==> config.mk <==
export PLATFORM = asap7
export DESIGN_NAME = down_timer_flat
export DESIGN_NICKNAME = d
export VERILOG_FILES = /design/src/rtl/timer_pkg.sv /design/src/rtl/down_timer_if.sv /design/src/rtl/tick_gen.sv /design/src/rtl/down_timer.sv /design/src/flat_wrapper.sv
export SDC_FILE = /design/constraint.sdc
export NUM_CORES = 1
export LEC_CHECK = 0
export ABC_AREA = 1
export BUFFER_PORTS_ARGS = -buffer_cell BUFx2_ASAP7_75t_R
export CELL_PAD_IN_SITES_DETAIL_PLACEMENT = 1
export CELL_PAD_IN_SITES_GLOBAL_PLACEMENT = 1
export CORE_AREA = 1 1 9.1 9.3
export CORNER = TC
export CTS_CLUSTER_DIAMETER = 10
export DETAILED_ROUTE_END_ITERATION = 6
export DIE_AREA = 0 0 10.1 10.3
export GPL_TIMING_DRIVEN = 0
export HOLD_SLACK_MARGIN = 15.0
export MAX_ROUTING_LAYER = M5
export PLACE_DENSITY_LB_ADDON = 0.3
export REMOVE_ABC_BUFFERS = 1
export SLEW_MARGIN = 10
export SYNTH_ARGS = -nofsm -noshare
export SYNTH_HDL_FRONTEND = slang
export SYNTH_SLANG_ARGS = --single-unit
==> constraint.sdc <==
# times in ps, capacitances in fF
create_clock -name clock -period 270 [get_ports clock]
set_input_delay 27 -clock clock [delete_from_list [all_inputs] [get_ports clock]]
set_output_delay 27 -clock clock [all_outputs]
set_load 5 [all_outputs]
==> src/rtl/timer_pkg.sv <==
// Shared types and default sizes for the down_timer block.
package timer_pkg;

  localparam int unsigned CNT_W_DEF      = 4;
  localparam int unsigned PRESCALE_W_DEF = 26;

  typedef enum logic [1:0] {
    ST_IDLE    = 2'd0,
    ST_RUN     = 2'd1,
    ST_PAUSE   = 2'd2,
    ST_EXPIRED = 2'd3
  } state_e;

endpackage

==> src/rtl/down_timer_if.sv <==
// Control/status bundle between a timer client (master) and down_timer (slave).
interface down_timer_if #(
  parameter int unsigned CNT_W = timer_pkg::CNT_W_DEF
);

  logic             load;
  logic [CNT_W-1:0] load_value;
  logic             enable;
  logic [CNT_W-1:0] counter_out;
  logic             running;
  logic             done;

  modport master (
    output load, load_value, enable,
    input  counter_out, running, done
  );

  modport slave (
    input  load, load_value, enable,
    output counter_out, running, done
  );

endinterface

==> src/rtl/tick_gen.sv <==
// Free-running prescaler: tick marks the advancing edge on which it wraps to zero.
module tick_gen
  import timer_pkg::*;
#(
  parameter int unsigned PRESCALE_W = PRESCALE_W_DEF
) (
  input  logic clock,
  input  logic reset,
  input  logic clear,
  input  logic advance,
  output logic tick
);

  logic [PRESCALE_W-1:0] presc_q;

  // clear outranks advance so a restart always begins a full period
  always_ff @(posedge clock) begin
    if (reset || clear) begin
      presc_q <= '0;
    end else if (advance) begin
      presc_q <= presc_q + PRESCALE_W'(1);
    end
  end

  assign tick = advance && (&presc_q);

endmodule

==> src/rtl/down_timer.sv <==
// Loadable countdown timer with pause/resume and a one-cycle expiry pulse.
module down_timer
  import timer_pkg::*;
#(
  parameter int unsigned CNT_W      = CNT_W_DEF,
  parameter int unsigned PRESCALE_W = PRESCALE_W_DEF
) (
  input  logic        clock,
  input  logic        reset,
  down_timer_if.slave bus
);

  state_e           state_q, state_d;
  logic [CNT_W-1:0] count_q, count_d;
  logic             running_q;
  logic             done_q, done_d;
  logic             advance;
  logic             tick;

  // A paused timer counts the edge on which it resumes, so a pause of N cycles
  // delays expiry by exactly N cycles.
  assign advance = bus.enable && ((state_q == ST_RUN) || (state_q == ST_PAUSE));

  tick_gen #(
    .PRESCALE_W(PRESCALE_W)
  ) u_tick_gen (
    .clock  (clock),
    .reset  (reset),
    .clear  (bus.load),
    .advance(advance),
    .tick   (tick)
  );

  always_ff @(posedge clock) begin
    if (reset) begin
      state_q   <= ST_IDLE;
      count_q   <= '0;
      running_q <= 1'b0;
      done_q    <= 1'b0;
    end else begin
      state_q   <= state_d;
      count_q   <= count_d;
      running_q <= (state_d == ST_RUN);
      done_q    <= done_d;
    end
  end

  // Next state and count; load overrides any tick in the same cycle.
  always_comb begin
    state_d = state_q;
    count_d = count_q;
    done_d  = 1'b0;
    if (bus.load) begin
      count_d = bus.load_value;
      if (bus.load_value == '0) begin
        state_d = ST_EXPIRED;
        done_d  = 1'b1;
      end else begin
        state_d = bus.enable ? ST_RUN : ST_PAUSE;
      end
    end else begin
      unique case (state_q)
        ST_RUN, ST_PAUSE: begin
          if (!bus.enable) begin
            state_d = ST_PAUSE;
          end else begin
            state_d = ST_RUN;
            if (tick && (count_q != '0)) begin
              count_d = count_q - CNT_W'(1);
              if (count_q == CNT_W'(1)) begin
                state_d = ST_EXPIRED;
                done_d  = 1'b1;
              end
            end
          end
        end
        ST_IDLE:    state_d = ST_IDLE;
        ST_EXPIRED: state_d = ST_EXPIRED;
        default:    state_d = ST_IDLE;
      endcase
    end
  end

  assign bus.counter_out = count_q;
  assign bus.running     = running_q;
  assign bus.done        = done_q;

endmodule

==> src/flat_wrapper.sv <==
// flat-port wrapper written by rule: the top's interface ports become plain ports
module down_timer_flat import timer_pkg::*;
#(
  parameter int unsigned CNT_W      = CNT_W_DEF,
  parameter int unsigned PRESCALE_W = PRESCALE_W_DEF
)
  (clock, reset, bus_load, bus_load_value, bus_enable, bus_counter_out, bus_running, bus_done);
  down_timer_if #(.CNT_W(CNT_W)) bus_i ();
  input  logic clock;
  input  logic reset;
  input wire logic [$bits(bus_i.load)-1:0] bus_load;
  input wire logic [$bits(bus_i.load_value)-1:0] bus_load_value;
  input wire logic [$bits(bus_i.enable)-1:0] bus_enable;
  output wire logic [$bits(bus_i.counter_out)-1:0] bus_counter_out;
  output wire logic [$bits(bus_i.running)-1:0] bus_running;
  output wire logic [$bits(bus_i.done)-1:0] bus_done;
  assign bus_i.load = bus_load;
  assign bus_i.load_value = bus_load_value;
  assign bus_i.enable = bus_enable;
  assign bus_counter_out = bus_i.counter_out;
  assign bus_running = bus_i.running;
  assign bus_done = bus_i.done;
  down_timer #(.CNT_W(CNT_W), .PRESCALE_W(PRESCALE_W)) u_core (.clock(clock), .reset(reset), .bus(bus_i));
endmodule
# --- Word level (Yosys, flattened, before mapping) ---
# Index checks and enable logic that the tools add are counted.
totals:
  out_inout_bits: 6
  reg_bits: 34
  wordCells: 43
  inputBits: 8
op_classes:
  add_sub_neg: 2
  n_reduce_logical: 14
  eq_ne: 5
  muxes: 17
op_table:
  columns: ["cell", "count"]
  rows:
  - ["$add 26x1->26 const B", 1]
  - ["$reduce_and 26->1", 1]
  - ["$mux 4", 4]
  - ["$mux 2", 6]
  - ["$mux 1", 6]
  - ["$pmux 2 s3", 1]
  - ["$reduce_bool 2->1", 3]
  - ["$eq 2x1->1 const B", 2]
  - ["$eq 2x2->1 const B", 2]
  - ["$eq 4x1->1 const B", 1]
  - ["$logic_not 4->1", 1]
  - ["$reduce_bool 4->1", 1]
  - ["$sub 4x1->4 const B", 1]
  - ["$logic_and 1x1->1", 3]
  - ["$reduce_and 3->1", 1]
  - ["$logic_not 2->1", 1]
  - ["$logic_or 1x1->1", 2]
  - ["$reduce_or 2->1", 1]

# --- Logic depth before layout (Yosys ltp) ---
logic_depth:
  word_depth: 10
  ltp_mapped: 9
  mapped_depth_nobuf: 9

# --- By module ---
# From an unflattened synthesis, not the netlist that was laid out.
hier_totals:
  hier_cells: 274
  hier_area_um2: 33.986
by_module_without_submodules:
  columns: ["module", "n_inst", "cells_per_inst", "area_per_inst_um2", "seq_area_each_um2"]
  rows:
  - ["tick_gen", 1, 189, 24.465, 7.582]
  - ["down_timer", 1, 85, 9.521, 2.333]

# --- Worst setup path after synthesis ---
# Ideal clock, no wire load.
synth_timing:
  kind: "register to register"
  start: "register u_core.u_tick_gen.presc_q[0]"
  end: "register u_core.u_tick_gen.presc_q[11]"
  setup_slack_ps: 9.6
  setup_ps: 21.3
  path_stages_with_launch: 10
  required_time_ps: 248.7
  n_path_buf: 0
  synth_period_minus_slack_ps: 260.4
  arrival_time_ps: 239.1
  cell_sequence: "DFFHQNx1 > NOR2x2 > NAND2x2 > NOR2x2 > NAND2x2 > INVx4 > NAND2x2 > NOR2x2 > OR3x1 > AOI21x1"
synth_via:
  elab_chain_len: 1
synth_rtl:
  columns: ["element", "line", "source"]
  rows:
  - ["start: declaration", "tick_gen.sv:14", "logic [PRESCALE_W-1:0] presc_q;"]
  - ["start signal: assignment", "tick_gen.sv:21", "presc_q <= presc_q + PRESCALE_W'(1);"]
  - ["$add 26x1->26", "tick_gen.sv:21", null]
# No other way between the ends.
# A chain may end at the register's enable or synchronous reset.

# --- Final worst setup path ---
layout_timing:
  start: "register u_core.state_q[0]"
  end: "register u_core.u_tick_gen.presc_q[18]"
layout_via:
  elab_chain_len: 3
  elab_cells_between_ends: 4
  cone_classes: "eq/ne: 2; reduce/logical: 2"
layout_rtl:
  columns: ["element", "line", "source"]
  rows:
  - ["start: declaration", "down_timer.sv:13", "state_e state_q, state_d;"]
  - ["start signal: assignment", "down_timer.sv:41", "state_q <= state_d;"]
  - ["$eq 2x1->1 / $eq 2x2->1 (equally long branches)", "down_timer.sv:22", "assign advance = bus.enable && ((state_q == ST_RUN) || (state_q == ST_PAUSE));"]
  - ["$logic_or 1x1->1 (*)", "down_timer.sv:22", null]
  - ["$logic_and 1x1->1 (*)", "down_timer.sv:22", null]
# Every way passes the cells marked *; elsewhere a longest branch is shown, timed or not.

==> results.yml <==
clock_tree:
  clockRootBuffer: "BUFx2"
  cts_tree: "done"
  htree_levels: 2
  clk_latency_ps: 55
  cts.sinks: 34
  cts-buffers-inserted: 5
  clk_pin_slew_ps: 39
  cts_buffer_depth: 2
detailed_routing:
  viasPerCell: 6.05
  dr.pass1.iters: 3
  detail_route.iter0.violations: 19
  ant_nets: 0
  drc: 0
  via_count: 2249
  wirelength_um: 626
  routedWlPerCell_um: 1.68
floorplanning:
  pin_count: 14
  core_area_um2: 65.2
  num_rows: 30
  die_h_um: 10.3
  initial_utilization: 0.470
  die_x_um: 10.1
  die-area_um2: 104
synth:
  synth_comb_area_leader: "simple AND/OR/NAND/NOR gates"
  postSynthCellCount: 252
  yosysTopAreaCell: "DFFHQNx1"
  avgSynthCellArea_um2: 0.122
  syn-cell-area_um2: 30.7
  yosysTopAreaCellShare: 0.323
  synth_ff_type: "DFFHQNx1"
  ys_top_cells_by_area: "DFFHQNx1 32%, NOR2x1 7.7%, AOI21x1 6.8%, NAND2x1 6.6%, INVx1 5.3%"
  synthAdderAreaFrac: 0
  synth_xor_area_frac: 0.00523
  seq_area_frac_synth: 0.323
  yosysUniqueCellTypes: 31
  synth_warnings: 1
  synth-simple-area-share: 0.387
  synth-compound-area-share: 0.206
  synthArstFlopShare: 0
  ys_ff_latch: 34
placed_design:
  dp_slack_ps: -29.1
  place_hpwl_um: 403
  gp_congestion: 0.531
  portBuffers: 13
  dp_cells: 320
global_routing:
  grtUsageTotal: 0.0936
  grt-ovfl-total: 0
  grt_pass1_vias: 2202
  grt_pass1_wl_um: 965
  grt_max_degree: 16
power:
  power.total_uw: 355
  power-per-cell-area_nw_per_um2: 9260
  switching_share: 0.250
  pwr-share-seq: 0.433
  clkPwrFrac: 0.429
  switchingPower_uw: 88.6
  ir_worst_vdd_mv: 3.42
  p_comb_frac: 0.138
  p_int_uw: 266
  p_leak_nw: 34.2
worst_setup_path:
  crit_fanout: 5
  crit_type: "flop to flop"
  arrival_ps: 306
  end_kind: "flop"
  required_ps: 312
  start_kind: "flop"
run:
  cap_violations: 0
final_layout:
  layout_common_cells: "36 x INVx1, 34 x BUFx3, 33 x DFFHQNx1"
  final_cells: 372
  fin_util: 0.587
  n_antenna_cell: 0
  drive_gt1_frac: 0.401
  nets: 319
  area_growth_pct: 24.9
  final_common_cell: "INVx1"
sta:
  period_share: 0.978
  max_freq_ghz: 3.79
  timing.clock.skew_ps: 5.65
  fin_crit_ps: 264
  worst_slack_ps: 5.91
  worst_pin_slew_ps: 190
  rsz0062_at_grt: "true"
  drv_slew: 0
  setup-violations-final: 0
  relSlewSlack: 0.406
  final-hold-violation-count: 0
hold_path:
  worstHoldPathType: "primary input to flop"
outcome:
  outcome: "complete, no violations"
-- synthesized netlist by cell type, types with 2 or more instances --
cell / number
NAND2x2: 4
INVx1: 37
NAND2x1: 23
AND2x2: 12
OA211x2: 2
AND3x1: 11
OR3x1: 7
AOI211x1: 4
AND3x4: 2
AND4x1: 3
BUFx2: 3
AND3x2: 3
OR4x1: 2
NOR3x1: 4
NOR2x2: 10
OAI21x1: 8
NAND3x1: 5
NOR2x1: 27
INVx2: 3
DFFHQNx1: 34
AOI21x1: 18
AO21x1: 9
OA21x2: 13
-- per-stage QoR --
step / TNS, ps / area (um^2) / hold slack [ps]
floorplan: 0 / 30.2 / 21.7
global placement: -372 / 32.9 / 56.6
detailed placement: -390 / 32.9 / 57.6
CTS: 0 / 36.0 / 15.9
global route: -3.09 / 38.3 / 17.9
finish: 0 / 38.3 / 17.0
-- cells by family after synthesis --
group                     Yosys count
xor gates and xnor gates            1
and+or+nand+nor                   114
AOI/OAI and AO/OA                  56
buffers and inverters              47
DFF                                34
-- power by group through the flow --
stage          combinational, mW  sequential [mW]  clock, mW
6_report                  0.0489            0.153      0.152
3_3_place_gp              0.0364            0.160          0
4_1_cts                   0.0424            0.154      0.153
3_5_place_dp              0.0366            0.160          0
5_1_grt                   0.0512            0.154      0.156
2_1_floorplan             0.0281            0.160          0
-- worst max-delay path, stage by stage (launching register included) --
cell	delay, ps
DFFHQNx1	69
OAI21x1	28
NOR2x2	29
BUFx6f	27
AND3x4	28
AND3x2	24
NAND3x1	13
AND3x2	29
-- final timing paths --
check                                 from  slack [ps]                       endpoint  cells after the start
min reg2reg  u_core.u_tick_gen.presc_q[25]          61  u_core.u_tick_gen.presc_q[25]                      1
min                                  reset          17      u_core.bus.counter_out[2]                      4
max reg2reg              u_core.state_q[0]           6  u_core.u_tick_gen.presc_q[18]                      7
max                      u_core.state_q[0]           6  u_core.u_tick_gen.presc_q[18]                      7
-- state kept, by name (all words and copies together), names as in the netlist --
register                   flops
u_core.bus.counter_out         4
u_core.bus.done                1
u_core.bus.running             1
u_core.state_q                 2
u_core.u_tick_gen.presc_q     26
-- area by class of cell --
class	instances	area [um^2]
inverters	42	1.98
flip-flops and latches	34	9.93
fillers	491	26.9
well taps	60	1.75
repair buffers	57	4.72
clock buffers	7	1.24
multi-input cells	171	18.6
clock inverters	1	0.0729
-- metal layers --
layer / up-vias / GRT usage / wire [um]
M5: 0 / 0.0234 / 16
M7: - / - / 0
M1: 931 / - / -
M4: 18 / 0.0171 / 31
M6: 0 / - / 0
M3: 67 / 0.155 / 346
M2: 1233 / 0.151 / 232
-- timing repair --
action / CTS / global route
hold endpoints to repair: 8 / 0
endpoints found under the setup margin: 12 / 12
setup buffers: 12 / 23
resized for setup: 2 / 7
hold buffers: 9 / 0
pin swaps: 1 / 11
(Power assumes the default switching activity.)
